## src/rtl/ltc2320_pkg.sv

```systemverilog
// Shared LTC2320 constants and types, reused by the capture scheduler and by
// the downstream FIFO / register blocks.
`timescale 1ns/1ps
package ltc2320_pkg;
  localparam int LTC2320_LANES      = 8;
  localparam int LTC2320_FRAME_BITS = 16;
  localparam int LTC2320_DATA_BITS  = 13;

  typedef logic [LTC2320_DATA_BITS-1:0] ain_word_t;
  typedef logic [2:0]                   ch_idx_t;
  typedef logic [LTC2320_LANES-1:0]     lane_mask_t;
endpackage

```

## src/rtl/ltc2320_readout_scheduler_if.sv

```systemverilog
// Word port between the LTC2320 scheduler and the adc_clkout-side FIFO write port.
//   out_valid   : word presented (master -> slave)
//   out_ready   : word accepted (slave -> master)
//   out_channel : channel index of the word
//   out_data    : DATA_BITS result
//   out_last    : last pending word of its frame
`timescale 1ns/1ps
interface ltc2320_readout_scheduler_if import ltc2320_pkg::*; #(
  parameter int DATA_BITS = LTC2320_DATA_BITS
) ();
  logic                 out_valid;
  logic                 out_ready;
  ch_idx_t              out_channel;
  logic [DATA_BITS-1:0] out_data;
  logic                 out_last;

  modport master (output out_valid, out_channel, out_data, out_last, input out_ready);
  modport slave  (input out_valid, out_channel, out_data, out_last, output out_ready);
endinterface

```

## src/rtl/ltc2320_ch_pick.sv

```systemverilog
// Fixed-priority pick: lowest set bit of the pending mask wins.
//   mask   : pending channel mask
//   idx    : index of the lowest set bit (0 when mask is empty)
//   any    : mask non-zero
//   onehot : exactly one bit set
`timescale 1ns/1ps
module ltc2320_ch_pick import ltc2320_pkg::*; (
  input  lane_mask_t mask,
  output ch_idx_t    idx,
  output logic       any,
  output logic       onehot
);
  always_comb begin
    idx = '0;
    for (int i = LTC2320_LANES - 1; i >= 0; i--)
      if (mask[i]) idx = ch_idx_t'(i);
  end

  assign any    = |mask;
  // clearing the lowest set bit leaves nothing only when a single bit was set
  assign onehot = any && ((mask & (mask - lane_mask_t'(1))) == '0);
endmodule

```

## src/rtl/ltc2320_readout_scheduler.sv

```systemverilog
// LTC2320 capture scheduler, clocked by the ADC's echoed adc_clkout.
// Deserialises 8 SDO lanes, latches each frame into a holding buffer and
// drains the enabled channels one word per cycle over a valid/ready port.
//   adc_clkout    : capture clock (bursty)
//   reset_150mhz  : async active-high reset
//   adc_sdo       : serial lanes, lane i = channel i, MSB first
//   ch_enable     : channel mask, sampled at frame end
//   out_if        : word port (master side)
//   overrun       : 1-cycle pulse, new frame arrived with words still pending
//   overrun_count : saturating overrun count, only with LTC2320_OVERRUN_COUNT_EN
// Optional macro: LTC2320_OVERRUN_COUNT_EN builds the 8-bit overrun counter;
// without it overrun_count is tied to 0.
`timescale 1ns/1ps
module ltc2320_readout_scheduler import ltc2320_pkg::*; #(
  parameter int FRAME_BITS = LTC2320_FRAME_BITS,
  parameter int DATA_BITS  = LTC2320_DATA_BITS   // must be < FRAME_BITS
) (
  input  logic                     adc_clkout,
  input  logic                     reset_150mhz,
  input  logic [LTC2320_LANES-1:0] adc_sdo,
  input  logic [LTC2320_LANES-1:0] ch_enable,
  ltc2320_readout_scheduler_if.master out_if,
  output logic                     overrun,
  output logic [7:0]               overrun_count
);
  localparam int CNT_W = (FRAME_BITS > 1) ? $clog2(FRAME_BITS) : 1;

  logic [CNT_W-1:0]                         bit_cnt;
  logic                                     frame_end;
  logic [LTC2320_LANES-1:0][DATA_BITS-1:0]  hold;
  lane_mask_t                               pending, take;
  ch_idx_t                                  sel;
  logic                                     any, onehot, accept;

  assign frame_end = (bit_cnt == CNT_W'(FRAME_BITS - 1));

  for (genvar i = 0; i < LTC2320_LANES; i++) begin : g_lane
    // The frame word is {sr, adc_sdo}; its MSB would age out on the very
    // edge it is used, so the shifter keeps only FRAME_BITS-1 bits and the
    // kept result bits sr[FRAME_BITS-2 -: DATA_BITS] equal word[15:3].
    logic [FRAME_BITS-2:0] sr;
    logic [DATA_BITS-1:0]  hold_q;

    always_ff @(posedge adc_clkout or posedge reset_150mhz) begin
      if (reset_150mhz) begin
        sr     <= '0;
        hold_q <= '0;
      end else begin
        sr <= {sr[FRAME_BITS-3:0], adc_sdo[i]};
        if (frame_end) hold_q <= sr[FRAME_BITS-2 -: DATA_BITS];
      end
    end

    assign hold[i] = hold_q;
  end

  ltc2320_ch_pick u_pick (
    .mask   (pending),
    .idx    (sel),
    .any    (any),
    .onehot (onehot)
  );

  assign accept = any && out_if.out_ready;
  assign take   = accept ? (lane_mask_t'(1) << sel) : '0;

  always_ff @(posedge adc_clkout or posedge reset_150mhz) begin
    if (reset_150mhz) begin
      bit_cnt <= '0;
      pending <= '0;
      overrun <= 1'b0;
    end else begin
      bit_cnt <= frame_end ? '0 : bit_cnt + CNT_W'(1);
      // a word accepted on the frame-end edge is delivered, not overrun
      overrun <= frame_end && ((pending & ~take) != '0);
      pending <= frame_end ? ch_enable : (pending & ~take);
    end
  end

  assign out_if.out_valid   = any;
  assign out_if.out_channel = sel;
  assign out_if.out_data    = hold[sel];
  assign out_if.out_last    = onehot;

`ifdef LTC2320_OVERRUN_COUNT_EN
  logic [7:0] ovr_cnt;
  always_ff @(posedge adc_clkout or posedge reset_150mhz) begin
    if (reset_150mhz)                  ovr_cnt <= '0;
    else if (overrun && ovr_cnt != '1) ovr_cnt <= ovr_cnt + 8'd1;
  end
  assign overrun_count = ovr_cnt;
`else
  assign overrun_count = '0;
`endif
endmodule

```

## src/flat_wrapper.sv

```systemverilog
// flat-port wrapper written by rule: the top's interface ports become plain ports
module ltc2320_readout_scheduler_flat import ltc2320_pkg::*;
#(
  parameter int FRAME_BITS = LTC2320_FRAME_BITS,
  parameter int DATA_BITS  = LTC2320_DATA_BITS                          
)
  (adc_clkout, reset_150mhz, adc_sdo, ch_enable, overrun, overrun_count, out_if_out_valid, out_if_out_channel, out_if_out_data, out_if_out_last, out_if_out_ready);
  ltc2320_readout_scheduler_if #(.DATA_BITS(DATA_BITS)) out_if_i ();
  input  logic adc_clkout;
  input  logic reset_150mhz;
  input  logic [LTC2320_LANES-1:0] adc_sdo;
  input  logic [LTC2320_LANES-1:0] ch_enable;
  output logic overrun;
  output logic [7:0] overrun_count;
  output wire logic [$bits(out_if_i.out_valid)-1:0] out_if_out_valid;
  output wire logic [$bits(out_if_i.out_channel)-1:0] out_if_out_channel;
  output wire logic [$bits(out_if_i.out_data)-1:0] out_if_out_data;
  output wire logic [$bits(out_if_i.out_last)-1:0] out_if_out_last;
  input wire logic [$bits(out_if_i.out_ready)-1:0] out_if_out_ready;
  assign out_if_out_valid = out_if_i.out_valid;
  assign out_if_out_channel = out_if_i.out_channel;
  assign out_if_out_data = out_if_i.out_data;
  assign out_if_out_last = out_if_i.out_last;
  assign out_if_i.out_ready = out_if_out_ready;
  ltc2320_readout_scheduler #(.FRAME_BITS(FRAME_BITS), .DATA_BITS(DATA_BITS)) u_core (.adc_clkout(adc_clkout), .reset_150mhz(reset_150mhz), .adc_sdo(adc_sdo), .ch_enable(ch_enable), .out_if(out_if_i), .overrun(overrun), .overrun_count(overrun_count));
endmodule
```

## config.mk

```make
export PLATFORM = ihp-sg13g2
export DESIGN_NAME = ltc2320_readout_scheduler_flat
export DESIGN_NICKNAME = d
export VERILOG_FILES = /design/src/rtl/ltc2320_pkg.sv /design/src/rtl/ltc2320_readout_scheduler_if.sv /design/src/rtl/ltc2320_ch_pick.sv /design/src/rtl/ltc2320_readout_scheduler.sv /design/src/flat_wrapper.sv
export SDC_FILE = /design/constraint.sdc
export NUM_CORES = 1
export LEC_CHECK = 0
export BUFFER_PORTS_ARGS = -buffer_cell sg13g2_buf_2
export CAP_MARGIN = 20
export CELL_PAD_IN_SITES_DETAIL_PLACEMENT = 1
export CELL_PAD_IN_SITES_GLOBAL_PLACEMENT = 2
export CORE_MARGIN = 24
export CORE_UTILIZATION = 45
export CTS_BUF_LIST = sg13g2_buf_8
export CTS_CLUSTER_SIZE = 7
export DETAILED_ROUTE_END_ITERATION = 10
export HOLD_SLACK_MARGIN = 0.08
export PLACE_DENSITY = 0.78
export SLEW_MARGIN = 20
export SYNTH_ARGS = -nofsm -noshare
export SYNTH_HDL_FRONTEND = slang
export SYNTH_SLANG_ARGS = --single-unit
```

## constraint.sdc

```tcl
create_clock -name adc_clkout -period 6.9 [get_ports adc_clkout]
set_input_delay 0.69 -clock adc_clkout [delete_from_list [all_inputs] [get_ports adc_clkout]]
set_output_delay 0.69 -clock adc_clkout [all_outputs]
set_load 0.1 [all_outputs]
```

==> metrics.yaml, run 1 <==
run_status:
  status: "finished, final reports clean"
setup_path:
  cp_data_arrival_time_ns: 2.32
  crit_path_start_kind: "flop"
  path_class: "reg2out"
  critPathRequiredTime_ns: 6.21
  cp_common_cell: "buf_1"
  startpoint: "u_core.pending[3]"
  timing.critical_path.buf_inv: 4
  reg2reg_from: "u_core.bit_cnt[0]"
  path_max_fanout: 8
  critPathTopFamily: "buffers and inverters"
  cp_slowest_cell: "nor4_2"
  critPathCaptureType: "output pin"
  worst-path-stages: 10
  slowest_delay_ns: 0.31
  path_cells: "buf_1 -> nor2_1 -> a221oi_1 -> buf_1 -> nor4_2 -> buf_1 -> a21o_1 -> nor3_1 -> nor4_1 -> buf_2"
  reg2regPathDepth: 8
power_and_ir_drop:
  ir_worst_vdd_mv: 1.568
  p_switching_w: 0.0004936
  p_per_area_mw_per_mm2: 165.0
  swShare_pct: 16.76
  p_int_w: 0.002451
  power_frac_clock_pct: 29.4
  power_w: 0.002945
  power_frac_comb_pct: 6.0
  total_leakage_power_nw: 1145
  seqPwrFrac_pct: 64.6
timing:
  tns_ns: 0
  drv_fanout: 0
  rsz0062_at_grt: "false"
  hold_viol: 0
  setup_violations: 0
  drv_slew: 0
  tightest_slew_ns: 0.3225
  min_period_ns: 3.013
  finalClockSkew_ns: 0.01517
  maxSlewHeadroom_pct: 87.14
  timing.fmax_mhz: 331.9
  fin_crit_sh_pct: 43.67
synth:
  ys_seq_area_share_pct: 71.80
  synth_flop_cell: "dfrbpq_1"
  netlist_area_mm2: 0.01617
  avgSynthCellArea_um2: 26.73
  synthTopCellsByArea: "dfrbpq_1 72%, mux2_1 12%, a221oi_1 2.0%"
  yosys.area.top_type: "dfrbpq_1"
  yosys_warnings: 1
  synth_seq_cells: 237
  synth_top_area_share_pct: 71.80
  synth_cells: 605
  synth_cell_types: 34
worst_hold_path:
  hold_start: "u_core.g_lane[2].sr[4]"
  min_path_cells: 0
  hp-class: "reg2reg"
die:
  dieArea_mm2: 0.05644
  core.rowCount: 49
  die_h_um: 237.6
  die_w_um: 237.6
  pin_count: 46
  taps: 0
  initial_core_util_pct: 46.17
  core_area_mm2: 0.03503
cells_and_area:
  area_growth_pct: 10.37
  layout.cells.non_filler: 736
  diodes: 0
  final_nets: 750
  layout-drive-gt1-share_pct: 12.91
clock_network:
  clk_pin_slew_worst_paths_ns: 0.04
  holdBufCountCts: 0
  cts-root-buf: "buf_8"
  h-tree-depth: 3
  ctsResizeCount: 0
  cts_sinks: 237
  tritoncts: "built"
  clock_latency_ns: 0.29
  cts_buffers: 43
  post-cts-setup-buffer-count: 0
  cts_buffer_depth: 3
global_route:
  grt_max_degree: 9
  grtUsageTotal_pct: 6.600
  antenna_found_initial: 0
  first_global_vias: 5630
  grt-ovfl-total: 0
  grt_pass1_wl_mm: 42.24
flow_run:
  cap_violations: 0
drt:
  wl_per_cell_um: 36.98
  drtAntennaViolNets: 0
  initialDrtViolationCount: 215
  via_count: 5104
  drt-pass1-iter-count: 4
  drc: 0
  drt-total-wl_mm: 27.22
  vias_per_cell: 6.935
place:
  io_buffers: 37
  dp_cells: 686
  place_congestion: 0.4673
  detailed_place_hpwl_mm: 20.59
-- state kept, by name (all words and copies together), names as in the netlist --
register              cells
u_core.g_lane.sr        120
u_core.g_lane.hold_q    104
u_core.pending            8
u_core.bit_cnt            4
u_core.overrun            1
-- synth_stat cells (2+ instances only) --
| cell | count |
|---|---|
| and2_1 | 13 |
| nor4_1 | 4 |
| dfrbpq_1 | 237 |
| nand3_1 | 6 |
| nand2_1 | 24 |
| a221oi_1 | 22 |
| a21oi_1 | 21 |
| nand2b_1 | 2 |
| buf_4 | 6 |
| inv_1 | 21 |
| xnor2_1 | 3 |
| nor2_1 | 9 |
| nor2_2 | 2 |
| nor3_1 | 12 |
| mux2_1 | 108 |
| a22oi_1 | 13 |
| nor2b_1 | 6 |
| o21ai_1 | 22 |
| and3_1 | 7 |
| a21o_1 | 13 |
| buf_8 | 3 |
| buf_2 | 5 |
| nor4_2 | 3 |
| buf_1 | 27 |
| or2_1 | 4 |
| or3_1 | 4 |
-- worst register-to-register path, stage delays in order (launching register included) --
cell and delay [ns]:
dfrbpq_1 0.21, nand3_1 0.15, nor2_1 0.22, buf_1 0.24, buf_1 0.26, buf_1 0.19
buf_1 0.22, buf_1 0.26, mux2_1 0.21
-- cell usage in the layout (no fill, tap or decap), types with 2 or more instances in the layout --
master / n
and3_1: 7
and2_1: 13
inv_1: 22
or3_1: 4
tielo: 8
nor2b_1: 6
nor4_1: 4
buf_8: 49
buf_2: 37
nor4_2: 3
a21o_1: 13
or2_1: 4
nand2b_1: 2
nand2_1: 24
mux2_1: 108
dfrbpq_1: 237
a21oi_1: 21
buf_1: 79
o21ai_1: 22
nand3_1: 6
a22oi_1: 13
a221oi_1: 22
nor2_1: 9
nor2_2: 2
nor3_1: 12
xnor2_1: 3
-- power groups by stage --
stage                     sequential [W]  combinational, W  clock, W
after detailed placement         0.00192          0.000178         0
final                            0.00190          0.000177  0.000866
after global routing             0.00191          0.000191  0.000926
after CTS                        0.00190          0.000179  0.000876
after floorplan                  0.00193          0.000138         0
after global placement           0.00192          0.000175         0
-- cell type report --
class                   count  area [µm²]
repair buffers            116       909.0
tie cells                   8       58.06
multi-input cells         304        3995
fillers                  2009       17180
clock buffers              49        1156
clock inverters             1       5.443
flip-flops and latches    237       11610
inverters                  21       114.3
-- logic make-up after synthesis --
kind of cell	Yosys count	share of synthesized area, %
buf+inv	63	3.456
simple gates	100	5.857
other cells	1	0.04488
flops	237	71.80
mux	108	12.12
xor+xnor	4	0.3590
compound gates	92	6.370
-- routing by layer --
layer | GRT usage, % | wire length, µm
Metal5 | 0 | 0
Metal4 | 0.09382 | 543
Metal3 | 9.761 | 11230
Metal2 | 17.38 | 15440
-- final timing paths --
path | end | slack (ns)
setup / recovery | out_if_out_data[8] | 3.89
setup reg to reg | u_core.g_lane[5].hold_q[12] | 4.81
hold reg to reg | u_core.g_lane[2].sr[5] | 0.19
min in group asynchronous | u_core.g_lane[4].sr[4] | 0.82
hold / removal | u_core.g_lane[2].sr[5] | 0.19
max in group asynchronous | u_core.g_lane[5].sr[10] | 4.96
-- through the flow --
step / hold WS (ns) / worst slack, ns / cell area [µm²] / util [%]
2_1_floorplan: 0.1836 / 1.994 / 16220 / -
3_3_place_gp: 0.1853 / 4.292 / 16690 / 47.64
3_5_place_dp: 0.1848 / 4.195 / 16690 / 47.64
4_1_cts: 0.1902 / 3.863 / 17850 / 50.95
5_1_grt: 0.1938 / 3.655 / 17850 / 50.95
6_report: 0.1871 / 3.887 / 17850 / 50.95
(Power assumes the default switching activity.)
==> run 2, diff against run 1 <==
--- a/config.mk
+++ b/config.mk
@@ -10,12 +10,12 @@
 export CELL_PAD_IN_SITES_DETAIL_PLACEMENT = 1
 export CELL_PAD_IN_SITES_GLOBAL_PLACEMENT = 2
 export CORE_MARGIN = 24
-export CORE_UTILIZATION = 45
+export CORE_UTILIZATION = 42
 export CTS_BUF_LIST = sg13g2_buf_8
 export CTS_CLUSTER_SIZE = 7
 export DETAILED_ROUTE_END_ITERATION = 10
 export HOLD_SLACK_MARGIN = 0.08
-export PLACE_DENSITY = 0.78
+export PLACE_DENSITY = 0.76
 export SLEW_MARGIN = 20
 export SYNTH_ARGS = -nofsm -noshare
 export SYNTH_HDL_FRONTEND = slang
==> constraint.sdc (replaced) <==
create_clock -name adc_clkout -period 2.74 [get_ports adc_clkout]
set_input_delay 0.274 -clock adc_clkout [delete_from_list [all_inputs] [get_ports adc_clkout]]
set_output_delay 0.274 -clock adc_clkout [all_outputs]
set_load 0.1 [all_outputs]
==> run 2 against run 1 <==
  * Register-to-register slack worse by 3.7 ns
  * Via count up 0.33%
  * Die area up 5.7%
  * Critical path depth down 1
  * Global-route usage down 0.33 points
  * Flip-flop and latch count unchanged
  * Combinational power rose to 2.6 times the previous value
  * Clock skew down 0.0024 ns
  * Critical endpoint is now out_if_out_data[9]
==> metrics.yaml, run 2 (same netlist as run 1, synthesis figures left out) <==
cells_and_area:
  layout.cells.non_filler: 745  # +1.2%
  area_growth_pct: 11.25
  fin_util_pct: 47.65  # -3.3 points
  final_nets: 759  # +1.2%
  regMostFlops: "u_core.g_lane.sr"
  final_common_cell: "dfrbpq_1"
  largest_register_ffs: 120  # unchanged
  layout-drive-gt1-share_pct: 13.15  # +0.25 points
  final_cell_mix: "237 x dfrbpq_1, 108 x mux2_1, 78 x buf_1"
  diodes: 0  # unchanged
  reg.largest.list: "u_core.g_lane.sr (120), u_core.g_lane.hold_q (104), u_core.pending (8)"
  final_cell_area_mm2: 0.01799  # +0.80%
clock_network:
  clock_latency_ns: 0.28  # about the same
  tritoncts: "built"
  cts-root-buf: "buf_8"
  cts_buffer_depth: 3  # unchanged
  ctsResizeCount: 0  # unchanged
  post-cts-setup-buffer-count: 0  # unchanged
  cts_sinks: 237  # unchanged
  h-tree-depth: 3  # unchanged
  holdBufCountCts: 8  # +8
  clk_pin_slew_worst_paths_ns: 0.03  # about the same
  cts_buffers: 43  # unchanged
timing:
  setup_violations: 0  # unchanged
  hold_viol: 0  # unchanged
  tightest_slew_ns: 0.4303  # +0.1078 ns
  whs_ns: 0.1629  # -0.02421 ns
  drv_slew: 0  # unchanged
  tns_ns: 0  # unchanged
  drv_fanout: 0  # unchanged
  finalClockSkew_ns: 0.01272  # -0.002446 ns
  timing.fmax_mhz: 398.8
  min_period_ns: 2.507
  fin_crit_sh_pct: 91.51
  maxSlewHeadroom_pct: 82.84  # -4.3 points
  rsz0062_at_grt: "false"
drt:
  drtAntennaViolNets: 0  # unchanged
  via_count: 5121  # +0.33%
  drt-total-wl_mm: 28.14  # +3.4%
  initialDrtViolationCount: 289  # +34%
  vias_per_cell: 6.874  # -0.88%
  drc: 0  # unchanged
  drt-pass1-iter-count: 4  # unchanged
  wl_per_cell_um: 37.78  # +2.2%
setup_path:
  cp_data_arrival_time_ns: 2.23  # -0.09 ns
  rrSetupSlack_ns: 1.07  # -3.74 ns
  critPathCaptureType: "output pin"
  path_max_fanout: 6  # -2
  reg2regPathDepth: 7  # -1
  critPathRequiredTime_ns: 2.47  # -3.74 ns
  crit_path_start_kind: "flop"
  path_class: "reg2out"
die:
  core.rowCount: 51  # +4.1%
  dieArea_mm2: 0.05965  # +5.7%
  die_h_um: 244.2  # +2.8%
  initial_core_util_pct: 42.83  # -3.3 points
  taps: 0  # unchanged
  core_area_mm2: 0.03775  # +7.8%
  die_w_um: 244.2  # +2.8%
  pin_count: 46  # unchanged
place:
  place_congestion: 0.4846  # +3.7%
  detailed_place_hpwl_mm: 21.37  # +3.8%
  io_buffers: 37  # unchanged
  placed_area_mm2: 0.01670  # about the same
  dp_cells: 687  # +0.15%
worst_hold_path:
  min_path_cells: 3  # +3
  hp-class: "in2reg"
power_and_ir_drop:
  ir_worst_vdd_mv: 12.16  # +680%
  total_leakage_power_nw: 1304  # +14%
  p_per_area_mw_per_mm2: 413.4  # +150%
global_route:
  first_global_vias: 5742  # +2.0%
  antenna_found_initial: 0  # unchanged
  grt_max_degree: 9  # unchanged
  grt-ovfl-total: 0  # unchanged
  grt_pass1_wl_mm: 42.83  # +1.4%
  grtUsageTotal_pct: 6.274  # -0.33 points
run_status:
  status: "finished, final reports clean"
flow_run:
  cap_violations: 0  # unchanged
[run 2: area by class of cell]
cell class | count | area [µm²]
Clock buffer | 49 | 1156
Clock inverter | 1 | 5.443
Fill cell | 2243 | 19760
Inverter | 21 | 116.1
Multi-Input combinational cell | 304 | 3995
Sequential cell | 237 | 11610
Tie cell | 8 | 58.06
Timing Repair Buffer | 125 | 1051
[run 2: final timing paths]
check	from	to
setup / recovery	u_core.pending[5]	out_if_out_data[9]
hold / removal	ch_enable[6]	u_core.pending[6]
setup reg to reg	u_core.bit_cnt[0]	u_core.pending[0]
hold reg to reg	u_core.g_lane[2].sr[1]	u_core.g_lane[2].sr[2]
max in group asynchronous	reset_150mhz	u_core.g_lane[4].sr[11]
min in group asynchronous	reset_150mhz	u_core.g_lane[0].sr[4]
[run 2: routing by layer]
metal	GRT usage, %	vias up	wire, µm
Metal1	-	2592	-
Metal2	15.76	2438	15120
Metal3	9.865	91	12260
Metal4	0.1029	0	763
Metal5	0	-	0
[run 2: where the power goes]
group	total [W]	switching (W)	internal [W]
clock network	0.00219	0.000872	0.00131
registers	0.00480	0.0000650	0.00473
logic	0.000453	0.000321	0.000133
[run 2: stage by stage]
step                      total power, W  setup slack [ns]
after floorplan                 0.005170            0.2042
after global placement          0.005269            0.5668
after detailed placement        0.005282            0.5329
after CTS                       0.007473            0.2116
after global routing            0.007631           0.07187
final                           0.007437            0.2326
[run 2: worst max-delay path, stage by stage (launching register included)]
cell	delay, ns
dfrbpq_1	0.21
buf_1	0.15
nor2_1	0.07
a221oi_1	0.28
buf_1	0.26
and2_1	0.21
a221oi_1	0.12
or2_1	0.14
a221oi_1	0.22
buf_2	0.28
==> run 3, diff against run 2 <==
--- a/config.mk
+++ b/config.mk
@@ -16,6 +16,7 @@
 export DETAILED_ROUTE_END_ITERATION = 10
 export HOLD_SLACK_MARGIN = 0.08
 export PLACE_DENSITY = 0.76
+export REMOVE_ABC_BUFFERS = 1
 export SLEW_MARGIN = 20
 export SYNTH_ARGS = -nofsm -noshare
 export SYNTH_HDL_FRONTEND = slang
==> run 3 against run 2 <==
  * Non-clock buffer count rose by 5
  * Sequential share of layout area fell by 0.34 points
  * Die area did not move
  * Critical path type unchanged
  * Largest cell class unchanged
==> metrics.yaml, run 3 (same netlist as run 1, synthesis figures left out) <==
run_status:
  status: "finished, final reports clean"
place:
  detailed_place_hpwl_mm: 20.14  # -5.8%
  place_ws_ns: 0.4719  # -0.06103 ns
  placed_area_mm2: 0.01676  # +0.38%
  place_congestion: 0.4695  # -3.1%
  io_buffers: 37  # unchanged
clock_network:
  cts-root-buf: "buf_8"
  clock_latency_ns: 0.28  # about the same
  clk_pin_slew_worst_paths_ns: 0.03  # about the same
  cts_buffer_depth: 3  # unchanged
  tritoncts: "built"
  h-tree-depth: 3  # unchanged
  cts_buffers: 43  # unchanged
  cts_sinks: 237  # unchanged
power_and_ir_drop:
  power_w: 0.007432  # about the same
  p_per_area_mw_per_mm2: 410.9  # -0.60%
  ir_worst_vdd_mv: 4.588  # -62%
  total_leakage_power_nw: 1302  # -0.17%
cells_and_area:
  layout-drive-gt1-share_pct: 13.87  # +0.71 points
  nFillCells: 2209  # -1.5%
  final_cell_area_mm2: 0.01809  # +0.53%
  seqCellArea_mm2: 0.01161  # unchanged
  regMostFlops: "u_core.g_lane.sr"
  multiInputGateArea_mm2: 0.003995  # unchanged
  final_cell_mix: "237 x dfrbpq_1, 108 x mux2_1, 78 x buf_1"
  final_nets: 764  # +0.66%
  fin_util_pct: 47.91  # +0.25 points
  reg.largest.list: "u_core.g_lane.sr (120), u_core.g_lane.hold_q (104), u_core.pending (8)"
  area_growth_pct: 11.85
  diodes: 0  # unchanged
  largest_register_ffs: 120  # unchanged
  final_common_cell: "dfrbpq_1"
drt:
  drt-total-wl_mm: 26.93  # -4.3%
  initialDrtViolationCount: 292  # +1.0%
  vias_per_cell: 6.733  # -2.0%
  drt-pass1-iter-count: 4  # unchanged
  wl_per_cell_um: 35.90  # -5.0%
  via_count: 5050  # -1.4%
  drtAntennaViolNets: 0  # unchanged
  drc: 0  # unchanged
timing:
  setup_violations: 0  # unchanged
  fin_crit_sh_pct: 91.69  # +0.18 points
  min_period_ns: 2.512  # +0.004846 ns
  drv_fanout: 0  # unchanged
  rsz0062_at_grt: "false"
  layout_setup_ws_ns: 0.2278  # -0.004846 ns
  maxSlewHeadroom_pct: 83.96  # +1.1 points
  timing.fmax_mhz: 398.1  # -0.19%
  hold_viol: 0  # unchanged
  finalClockSkew_ns: 0.01296  # +0.0002372 ns
  tightest_slew_ns: 0.4021  # -0.02821 ns
  drv_slew: 0  # unchanged
  tns_ns: 0  # unchanged
global_route:
  grt_pass1_wl_mm: 41.64  # -2.8%
  first_global_vias: 5684  # -1.0%
  grtUsageTotal_pct: 6.106  # -0.17 points
  grt-ovfl-total: 0  # unchanged
  grt_max_degree: 9  # unchanged
  antenna_found_initial: 0  # unchanged
setup_path:
  critPathRequiredTime_ns: 2.47  # about the same
  critPathCaptureType: "output pin"
  path_max_fanout: 8  # +2
  path_class: "reg2out"
  cp_data_arrival_time_ns: 2.24  # about the same
  crit_path_start_kind: "flop"
worst_hold_path:
  hp-class: "in2reg"
die:
  initial_core_util_pct: 42.83  # unchanged
  pin_count: 46  # unchanged
  dieArea_mm2: 0.05965  # unchanged
  core.rowCount: 51  # unchanged
  die_h_um: 244.2  # unchanged
  die_w_um: 244.2  # unchanged
  core_area_mm2: 0.03775  # unchanged
  taps: 0  # unchanged
flow_run:
  cap_violations: 0  # unchanged
run 3: where the power goes:
group          internal, W  total [W]  switching, W
Clock              0.00131    0.00217      0.000857
Sequential         0.00473    0.00479     0.0000608
Combinational     0.000147   0.000468      0.000321
Total              0.00619    0.00743       0.00124
run 3: worst max-delay path, stage by stage, from the launching register on:
cell,delay (ns)
dfrbpq_1,0.19
buf_1,0.15
inv_1,0.06
a221oi_1,0.34
and3_2,0.33
buf_1,0.29
a221oi_1,0.17
a22oi_1,0.16
buf_2,0.26
run 3: final timing paths:
check                                            start                     endpoint  slack, ns  cells past startpoint
worst max-delay path                 u_core.pending[3]           out_if_out_data[3]       0.23                      8
worst min-delay path                      ch_enable[1]            u_core.pending[1]       0.15                      3
worst max register to register       u_core.pending[3]               u_core.overrun       0.79                      8
worst min register to register  u_core.g_lane[7].sr[1]       u_core.g_lane[7].sr[2]       0.19                      0
max in group asynchronous                 reset_150mhz  u_core.g_lane[6].hold_q[11]       1.59                      5
min in group asynchronous                 reset_150mhz   u_core.g_lane[1].hold_q[4]       0.50                      3
run 3: area by class of cell:
class                           instances  share of cell area (%)
Tie cell                                8                  0.3210
Clock buffer                           49                   6.390
Sequential cell                       237                   64.19
Inverter                               21                  0.6420
Timing Repair Buffer                  130                   6.340
Multi-Input combinational cell        304                   22.09
Clock inverter                          1                 0.03009
run 3: stage by stage:
stage,hold WS [ns],std cells
floorplan,0.1836,570
global placement,0.1841,688
detailed placement,0.1848,688
CTS,0.1372,746
global route,0.1332,750
finish,0.1504,750
run 3: routing by layer:
metal / routed length [µm] / track usage [%]
Metal3: 11540 / 9.420
Metal2: 14980 / 15.64
Metal4: 396 / 0.02939
Metal5: 7 / 0
run 3: timing repair:
action | in CTS | in global routing
gates resized for setup | 0 | 2
setup buffers | 0 | 4
hold endpoints to repair | 8 | 0
hold buffers | 8 | 0
endpoints found under the setup margin | 0 | 3
